[config.mk]
export PLATFORM = asap7
export DESIGN_NAME = cla_seq_adder_ctrl
export DESIGN_NICKNAME = d
export VERILOG_FILES = /design/src/rtl/cla_seq_pkg.sv /design/src/rtl/cla_seq_adder_ctrl_cla4_slice.sv /design/src/rtl/cla_seq_adder_ctrl.sv
export SDC_FILE = /design/constraint.sdc
export NUM_CORES = 1
export LEC_CHECK = 0
export BUFFER_PORTS_ARGS = -buffer_cell BUFx2_ASAP7_75t_R
export CORE_UTILIZATION = 48
export CORNER = BC
export CTS_CLUSTER_DIAMETER = 30
export DETAILED_ROUTE_END_ITERATION = 10
export GPL_TIMING_DRIVEN = 0
export PLACE_DENSITY_LB_ADDON = 0.2
export REMOVE_ABC_BUFFERS = 1
export SLEW_MARGIN = 40
export SYNTH_ARGS = -nofsm -noshare
export SYNTH_HDL_FRONTEND = slang
export SYNTH_SLANG_ARGS = --single-unit
export TNS_END_PERCENT = 30
[constraint.sdc]
# times in ps, capacitances in fF
create_clock -name clk -period 580 [get_ports clk]
set_clock_uncertainty 5 [all_clocks]
set_input_delay 116 -clock clk [delete_from_list [all_inputs] [get_ports clk]]
set_output_delay 116 -clock clk [all_outputs]
set_load 5 [all_outputs]
[src/rtl/cla_seq_pkg.sv]
// Shared definitions for the sequential carry-lookahead adder controller.
//   SLICE_W   : width of the single adder slice that is time-multiplexed
//   state_e   : controller FSM states (2-bit encoding)
//   idx_width : width of the slice index counter, never below 1 bit
package cla_seq_pkg;

  localparam int unsigned SLICE_W = 4;

  typedef enum logic [1:0] {
    ST_IDLE = 2'd0,
    ST_RUN  = 2'd1,
    ST_DONE = 2'd2
  } state_e;

  // A single-slice build still needs a 1-bit index register.
  function automatic int unsigned idx_width(input int unsigned nslice);
    return (nslice > 1) ? $clog2(nslice) : 1;
  endfunction

endpackage

[src/rtl/cla_seq_adder_ctrl_cla4_slice.sv]
// Combinational 4-bit carry-lookahead adder slice.
//   a_i, b_i : slice operands
//   ci_i     : carry into bit 0
//   s_c      : slice sum
//   co_c     : carry out of bit 3
module cla4_slice
  import cla_seq_pkg::*;
(
  input  logic [SLICE_W-1:0] a_i,
  input  logic [SLICE_W-1:0] b_i,
  input  logic               ci_i,
  output logic [SLICE_W-1:0] s_c,
  output logic               co_c
);

  logic [SLICE_W-1:0] g;
  logic [SLICE_W-1:0] p;
  logic [SLICE_W:0]   c;

  assign g = a_i & b_i;
  assign p = a_i ^ b_i;

  // Flattened lookahead equations: every carry depends only on g, p and ci_i.
  assign c[0] = ci_i;
  assign c[1] = g[0] | (p[0] & ci_i);
  assign c[2] = g[1] | (p[1] & g[0]) | (p[1] & p[0] & ci_i);
  assign c[3] = g[2] | (p[2] & g[1]) | (p[2] & p[1] & g[0])
              | (p[2] & p[1] & p[0] & ci_i);
  assign c[4] = g[3] | (p[3] & g[2]) | (p[3] & p[2] & g[1])
              | (p[3] & p[2] & p[1] & g[0]) | (p[3] & p[2] & p[1] & p[0] & ci_i);

  assign s_c  = p ^ c[SLICE_W-1:0];
  assign co_c = c[SLICE_W];

endmodule

[src/rtl/cla_seq_adder_ctrl.sv]
// Sequencer that adds WIDTH-bit operands through one 4-bit CLA slice,
// one slice per cycle, LSB first, with the inter-slice carry registered.
// Optional macro CLA_SEQ_OVF_EN adds the two's-complement overflow output.
//   clk, rst_n          : clock, asynchronous active-low reset
//   in_valid/in_ready   : operand handshake (a, b, ci captured on accept)
//   out_valid/out_ready : result handshake (sum, co[, ovf] stable while valid)
//   sum, co             : a+b+ci modulo 2^WIDTH and MSB-slice carry out
//   ovf                 : two's-complement overflow (CLA_SEQ_OVF_EN only)
module cla_seq_adder_ctrl
  import cla_seq_pkg::*;
#(
  parameter int unsigned WIDTH = 16
) (
  input  logic             clk,
  input  logic             rst_n,
  input  logic             in_valid,
  output logic             in_ready,
  input  logic [WIDTH-1:0] a,
  input  logic [WIDTH-1:0] b,
  input  logic             ci,
  output logic             out_valid,
  input  logic             out_ready,
  output logic [WIDTH-1:0] sum,
  output logic             co
`ifdef CLA_SEQ_OVF_EN
  ,
  output logic             ovf
`endif
);

  localparam int unsigned NSLICE = WIDTH / SLICE_W;
  localparam int unsigned IDX_W  = idx_width(NSLICE);

  generate
    if (((WIDTH % SLICE_W) != 0) || (WIDTH < SLICE_W)) begin : g_bad_width
      $error("cla_seq_adder_ctrl: WIDTH must be a non-zero multiple of 4");
    end
  endgenerate

  // Operands and sum viewed as an array of slices for index-based access.
  typedef logic [NSLICE-1:0][SLICE_W-1:0] word_t;

  state_e             state_q, state_d;
  logic [IDX_W-1:0]   idx_q, idx_d;
  logic               carry_q, carry_d;
  word_t              a_q, a_d;
  word_t              b_q, b_d;
  word_t              sum_q, sum_d;
  logic               co_q, co_d;
  logic               in_ready_q, in_ready_d;
  logic               out_valid_q, out_valid_d;

  logic [SLICE_W-1:0] slice_a_c;
  logic [SLICE_W-1:0] slice_b_c;
  logic [SLICE_W-1:0] slice_s_c;
  logic               slice_co_c;
  logic               last_slice_c;

`ifdef CLA_SEQ_OVF_EN
  logic               ovf_q, ovf_d;
  logic               msb_cin_c;
`endif

  assign slice_a_c    = a_q[idx_q];
  assign slice_b_c    = b_q[idx_q];
  assign last_slice_c = (idx_q == IDX_W'(NSLICE - 1));

  // Single shared adder slice.
  cla4_slice u_slice (
    .a_i  (slice_a_c),
    .b_i  (slice_b_c),
    .ci_i (carry_q),
    .s_c  (slice_s_c),
    .co_c (slice_co_c)
  );

`ifdef CLA_SEQ_OVF_EN
  // Carry into the top bit recovered from that bit's sum: s = a ^ b ^ cin.
  assign msb_cin_c = slice_a_c[SLICE_W-1] ^ slice_b_c[SLICE_W-1] ^ slice_s_c[SLICE_W-1];
`endif

  // State and datapath registers.
  always_ff @(posedge clk or negedge rst_n) begin
    if (!rst_n) begin
      state_q     <= ST_IDLE;
      idx_q       <= '0;
      carry_q     <= 1'b0;
      a_q         <= '0;
      b_q         <= '0;
      sum_q       <= '0;
      co_q        <= 1'b0;
      in_ready_q  <= 1'b1;
      out_valid_q <= 1'b0;
`ifdef CLA_SEQ_OVF_EN
      ovf_q       <= 1'b0;
`endif
    end else begin
      state_q     <= state_d;
      idx_q       <= idx_d;
      carry_q     <= carry_d;
      a_q         <= a_d;
      b_q         <= b_d;
      sum_q       <= sum_d;
      co_q        <= co_d;
      in_ready_q  <= in_ready_d;
      out_valid_q <= out_valid_d;
`ifdef CLA_SEQ_OVF_EN
      ovf_q       <= ovf_d;
`endif
    end
  end

  // Next-state and registered-output logic.
  always_comb begin
    state_d     = state_q;
    idx_d       = idx_q;
    carry_d     = carry_q;
    a_d         = a_q;
    b_d         = b_q;
    sum_d       = sum_q;
    co_d        = co_q;
    in_ready_d  = in_ready_q;
    out_valid_d = out_valid_q;
`ifdef CLA_SEQ_OVF_EN
    ovf_d       = ovf_q;
`endif

    unique case (state_q)
      ST_IDLE: begin
        if (in_valid && in_ready_q) begin
          a_d        = a;
          b_d        = b;
          carry_d    = ci;
          idx_d      = '0;
          in_ready_d = 1'b0;
          state_d    = ST_RUN;
        end
      end

      ST_RUN: begin
        sum_d[idx_q] = slice_s_c;
        carry_d      = slice_co_c;
        if (last_slice_c) begin
          co_d        = slice_co_c;
`ifdef CLA_SEQ_OVF_EN
          ovf_d       = msb_cin_c ^ slice_co_c;
`endif
          out_valid_d = 1'b1;
          state_d     = ST_DONE;
        end else begin
          idx_d = idx_q + IDX_W'(1);
        end
      end

      ST_DONE: begin
        if (out_ready) begin
          out_valid_d = 1'b0;
          in_ready_d  = 1'b1;
          state_d     = ST_IDLE;
        end
      end

      default: begin
        out_valid_d = 1'b0;
        in_ready_d  = 1'b1;
        state_d     = ST_IDLE;
      end
    endcase
  end

  assign in_ready  = in_ready_q;
  assign out_valid = out_valid_q;
  assign sum       = sum_q;
  assign co        = co_q;
`ifdef CLA_SEQ_OVF_EN
  assign ovf       = ovf_q;
`endif

endmodule

==> metrics.md, run 1 <==
| Metric | Value |
|---|---|
| Kind of critical path | `reg2reg` |
| Row Count | `35` |
| Final Cell Area | `~53 µm²` |
| Register area share after synthesis | `between 40% and 50%` |
| XOR/XNOR share of the synthesized area | `less than 1%` |
| Logic pwr share | `60.0%` |
| DRC | `0` |
| Clock power frac | `just over 7%` |
| Max Root-Sink Buffers | `2` |
| Clk root buf | `BUFx2` |
| Ys Warns | `1` |
| Clk sinks | `56` |
| Hold Violations, Final | `0` |
| P per Cell Area | `17500 mW/mm²` |
| CTS tree | `done` |
| IO Pins | `56` |
| Grt ovf | `0` |
| Largest net degree at the start of global routing | `57` |
| Proportion of layout cells with a drive suffix above 1 | `34.24%` |
| GRT Total Usage | `6.851%` |
| Final core occ | `59.40%` |
| Unrepaired setup endpoints after global routing | `false` |
| Vias after detailed routing | `2817` |
| Ys async rst share | `100.0%` |
| Worst hold-check path type | `reg2reg` |
| Seq cells post-synth | `56` |
| Post-CTS Resized | `0` |
| Slew margin rel. | `71.30%` |
| Worst-margin pin slew | `around 92 ps` |
| Max-cap viol count | `0` |
| Drt first pass iters | `4` |
| Setup crit end kind | `flop` |
| Placed cells | `464` |
| Initial Util | `between 40% and 50%` |
| Sw Ratio | `41.47%` |
| DIE HEIGHT | `11.57 µm` |
| Final period utilization | `59.14%` |
| Mapped cell area | `43.93 µm²` |
| Sequential Power Share | `between 30% and 40%` |
| # Post-CTS Setup Buffers | `0` |
| Cells after synthesis | `around 300` |
| Worst IR Drop VDD | `a little under 5 mV` |
| Routability Congestion | `around 0.52` |
| Primary FF master, synth | `DFFASRHQNx1` |
| CTS clk-pin slew, worst paths | `roughly 34 ps` |
| Synth unique cells | `33` |
| Port buffer count | `55` |
| P&R area growth vs syn | `21.44%` |
| CP Max Fanout | `14` |
| Final-report setup violation count | `0` |
| Fmax | `just under 3000 MHz` |
| Num CTS Buffers | `5` |
| Most frequent cells in the layout | `BUFx2 (62), DFFASRHQNx1 (56), TIEHIx1 (56)` |
| Critical Path AT | `370 ps` |
| Worst EP required | `approximately 610 ps` |
| Status | `finished, final reports clean` |
| H-Tree Depth | `2` |
| Ant diodes | `0` |
| P_sw | `387.1 µW` |
| Hold-fix buffers at CTS | `0` |
| DRT iter0 DRCs | `68` |
| CP Launch Type | `flop` |
| Die X | `about 12 µm` |
| Syn_area_per_cell | `0.1479 µm²` |
| Core Region | `between 80 and 90 µm²` |
| Vias per cell | `5.918` |
| Commonest non-fill, non-tap cell in the layout | `BUFx2` |
| Die area | `133.8 µm²` |
| Final min period | `between 300 and 400 ps` |
| Final setup TNS | `0 ps` |
| Placed cell area | `~52 µm²` |
| Simple-Gate Fraction of Synth Area | `~18%` |
| First-pass GRT wire length | `1226 µm` |
| DP HPWL | `549.9 µm` |
| Compound-cell area share of the yosys netlist | `between 20% and 30%` |
| Slew Limit Fails | `0` |
| Int Pwr | `546.3 µW` |
| Final #Nets | `about 440` |
| Main combinational cell family by area after synthesis | `compound AO/OA/AOI/OAI gates` |
| Fin cells | `476` |
| Clk Latency, worst-skew pair | `approximately 42 ps` |
| P_leak | `0.02502 µW` |
| Post-DRT Antenna Nets | `0` |
| Vias in the first global route | `2857` |
| Drt wl/cell | `1.546 µm` |
| Post-synthesis adder-cell area fraction | `1.228%` |
| WL final | `736 µm` |
## sequential cells by signal (all words and copies together), names as in the netlist
register	count
a_q	16
b_q	16
carry_q	1
co	1
idx_q	2
in_ready	1
out_valid	1
state_q	2
sum	16
## cell families after synthesis
| kind of cell | after synthesis |
|---|---|
| fa+ha+maj | 3 |
| flops | 56 |
| buf+inv | 53 |
| xor+xnor | 2 |
| simple gates | 86 |
| other cells | 1 |
| compound gates | 96 |
## metrics by stage
step / power [µW] / setup slack (ps) / hold slack (ps)
2_1_floorplan: 783.9 / 197.0 / 41.08
3_3_place_gp: 865.0 / 135.2 / 42.42
3_5_place_dp: 869.7 / 210.2 / 42.60
4_1_cts: 934.9 / 206.6 / 43.71
5_1_grt: 969.7 / 225.9 / 44.98
6_report: 933.5 / 237.0 / 43.73
## Yosys cell counts, types with 3 or more instances
cell / number / area (µm²)
OA211x2: 12 / 1.400
INVx1: 36 / 1.575
BUFx2: 12 / 0.8748
AND2x2: 20 / 1.750
OAI21x1: 4 / 0.4666
AO21x1: 45 / 3.937
OR3x1: 4 / 0.3499
AOI211x1: 5 / 0.8748
AND4x1: 3 / 0.3062
AND2x4: 3 / 0.4374
OA21x2: 14 / 1.429
AO211x2: 6 / 1.400
NAND2x1: 21 / 1.837
DFFASRHQNx1: 56 / 21.23
NOR2x1: 27 / 2.362
OR2x2: 5 / 0.4374
## layer usage
layer	part of all wire, %	wire length, µm	GRT usage, %
M4	7.6	56	2.229
M6	0	0	0
M7	0	0	0
M2	39	284	14.70
M3	49	358	14.22
M5	4.9	36	2.432
## power groups by stage
stage          sequential, µW  clock [µW]  combinational (µW)
2_1_floorplan             313           0                 471
3_3_place_gp              321           0                 544
3_5_place_dp              322           0                 547
4_1_cts                   318        68.1                 549
5_1_grt                   312        71.9                 586
6_report                  307        67.1                 560
## area by class of cell
class / instances / area (µm²)
fillers: 536 / 36.46
repair buffers: 61 / 5.526
multi-input cells: 187 / 19.73
well taps: 70 / 2.041
clock buffers: 8 / 0.6853
inverters: 38 / 1.691
tie cells: 56 / 2.449
flip-flops and latches: 56 / 21.23
## worst max-delay path: stages (launching register included)
cell         delay, ps
DFFASRHQNx1         83
INVx2               35
OA211x2             41
AO21x1              22
FAx1                34
FAx1                66
AND4x1              29
AO21x1              13
## path summary, 6_finish.rpt
| path | slack [ps] | end | from | depth (start not counted) |
|---|---|---|---|---|
| min in group asynchronous | 64 | b_q[10] | rst_n | 1 |
| max in group asynchronous | 460 | b_q[12] | rst_n | 2 |
| worst min-delay path | 44 | b_q[12] | b_q[12] | 2 |
| worst max-delay path | 237 | sum[1] | idx_q[1] | 7 |
| worst max register to register | 237 | sum[1] | idx_q[1] | 7 |
| worst min register to register | 44 | b_q[12] | b_q[12] | 2 |
Power figures use the tool's default switching activity.
==> inputs of run 2 (changes only) <==
Clock period 580 ps to 280 ps, I/O delays scaled along.
==> metrics.md, run 2 (synthesis gave the netlist of run 1 again) <==
| Metric | Value |
|---|---|
| Critical Path AT | `293 ps (-78 ps)` |
| Proportion of layout cells with a drive suffix above 1 | `35.19% (+0.96 points)` |
| Slew margin rel. | `80.04% (+8.7 points)` |
| Worst-margin pin slew | `63.86 ps (-27.98 ps)` |
| CP Max Fanout | `13 (-1)` |
| Final-report setup violation count | `0 (unchanged)` |
| Final Cell Area | `53.81 µm² (+0.87%)` |
| Fmax | `3711 MHz (+27%)` |
| Num CTS Buffers | `5 (unchanged)` |
| Vias per cell | `6.083 (+2.8%)` |
| P per Cell Area | `36930 mW/mm² (+110%)` |
| DRC | `0 (unchanged)` |
| Final #Nets | `450 (+1.4%)` |
| Final period utilization | `96.25% (+37 points)` |
| P&R area growth vs syn | `22.50%` |
| Post-DRT Antenna Nets | `0 (unchanged)` |
| Slew Limit Fails | `0 (unchanged)` |
| Max Root-Sink Buffers | `2 (unchanged)` |
| Status | `finished, final reports clean` |
| Final min period | `269.5 ps (-73.55 ps)` |
| Vias in the first global route | `2950 (+3.3%)` |
| Most frequent cells in the layout | `BUFx2 (62), DFFASRHQNx1 (56), TIEHIx1 (56)` |
| CTS clk-pin slew, worst paths | `35 ps (about the same)` |
| Worst IR Drop VDD | `10.01 mV (+100%)` |
| DIE HEIGHT | `11.57 µm (unchanged)` |
| Initial Util | `48.91% (unchanged)` |
| M4 WL post-DR | `63 µm (+13%)` |
| DRT iter0 DRCs | `76 (+12%)` |
| CP Launch Type | `flop` |
| Reg-to-Reg Start | `idx_q[1]` |
| Crit. Startpoint | `idx_q[1]` |
| Hold Violations, Final | `0 (unchanged)` |
| Drt wl/cell | `1.579 µm (+2.1%)` |
| Ant diodes | `0 (unchanged)` |
| Kind of critical path | `reg2reg` |
| Drt first pass iters | `3 (-1)` |
| Final WS setup | `10.51 ps (-226.5 ps)` |
| Grt ovf | `0 (unchanged)` |
| Worst hold-check path type | `in2async` |
| Clk root buf | `BUFx2` |
| DP HPWL | `549.9 µm (unchanged)` |
| Max-cap viol count | `0 (unchanged)` |
| Die X | `11.57 µm (unchanged)` |
| Setup crit end kind | `flop` |
| WL final | `761 µm (+3.4%)` |
| GRT Total Usage | `7.061% (+0.21 points)` |
| CP endpoint | `sum[3]` |
| First-pass GRT wire length | `1259 µm (+2.7%)` |
| Largest net degree at the start of global routing | `57 (unchanged)` |
| Die area | `133.8 µm² (unchanged)` |
| Commonest non-fill, non-tap cell in the layout | `BUFx2` |
| IO Pins | `56 (unchanged)` |
| CTS tree | `done` |
| Core Region | `89.81 µm² (unchanged)` |
| Worst EP required | `303 ps (-304 ps)` |
| Post-CTS Resized | `0 (unchanged)` |
| Placed cell area | `51.73 µm² (unchanged)` |
| Register-to-Register Path Depth | `9 (+2)` |
| P_leak | `0.02537 µW (+1.4%)` |
| Place WS | `-89.81 ps (-300.0 ps)` |
| Clk Latency, worst-skew pair | `42 ps (about the same)` |
| Routed M2 length | `286 µm (+0.70%)` |
| Port buffer count | `55 (unchanged)` |
| Routability Congestion | `0.5196 (unchanged)` |
| Vias after detailed routing | `2932 (+4.1%)` |
| R2R Setup Slk | `11 ps (-226 ps)` |
| R2R Path End | `sum[3]` |
| Unrepaired setup endpoints after global routing | `false` |
| Row Count | `35 (unchanged)` |
| H-Tree Depth | `2 (unchanged)` |
| Routed wl M3 | `371 µm (+3.6%)` |
| Clk sinks | `56 (unchanged)` |
-- run 2: routing by layer --
| metal | GRT usage [%] | up-vias | part of all wire (%) |
|---|---|---|---|
| M1 | - | 1149 | - |
| M6 | 0 | 0 | 0 |
| M4 | 2.289 | 43 | 8.3 |
| M2 | 15.03 | 1579 | 38 |
| M5 | 2.648 | 0 | 5.3 |
| M3 | 14.65 | 161 | 49 |
| M7 | 0 | - | 0 |
-- run 2: worst min path at each step --
stage | end | cells after the start
after CTS | a_q[4] | 2
after global placement | b_q[12] | 2
after floorplan | in_ready | 0
final | b_q[10] | 1
after detailed placement | b_q[12] | 2
after global routing | b_q[10] | 1
-- run 2: what timing repair did --
item                       CTS  global route
setup endpoints to repair   18             0
hold endpoints to repair     0             0
hold buffers                 0             0
setup buffers                8             0
-- run 2: final cells by class --
cell class | count | area, µm²
fill | 536 | 36.00
sequential | 56 | 21.23
clock buffer | 8 | 0.6853
multi-input combinational | 187 | 19.73
inverter | 38 | 1.691
timing repair buffer | 67 | 5.992
tap | 70 | 2.041
tie | 56 | 2.449
-- run 2: power by group --
| part | internal, µW | switching, µW | total (µW) |
|---|---|---|---|
| Sequential | 513 | 106 | 619 |
| Combinational | 607 | 621 | 1230 |
| Clock | 49.6 | 89.9 | 140 |
| Total | 1170 | 817 | 1990 |
-- run 2: critical path: stages, from the launching register on --
cell	delay [ps]
DFFASRHQNx1	53
INVx2	22
OA211x2	36
AO21x1	21
FAx1	23
INVx1	15
OA21x2	16
OR4x1	26
AO22x2	26
OAI21x1	11
-- run 2: per-stage QoR --
stage	utilization (%)	TNS, ps	std cells	hold WS (ps)	power (µW)
floorplan	-	-787.7	337	25.21	1624
global placement	56.93	-2276	462	42.42	1792
detailed placement	57.60	-1102	464	42.60	1802
CTS	59.20	0	480	16.41	1994
global route	59.92	0	482	1.261	2061
finish	59.92	0	482	3.499	1987
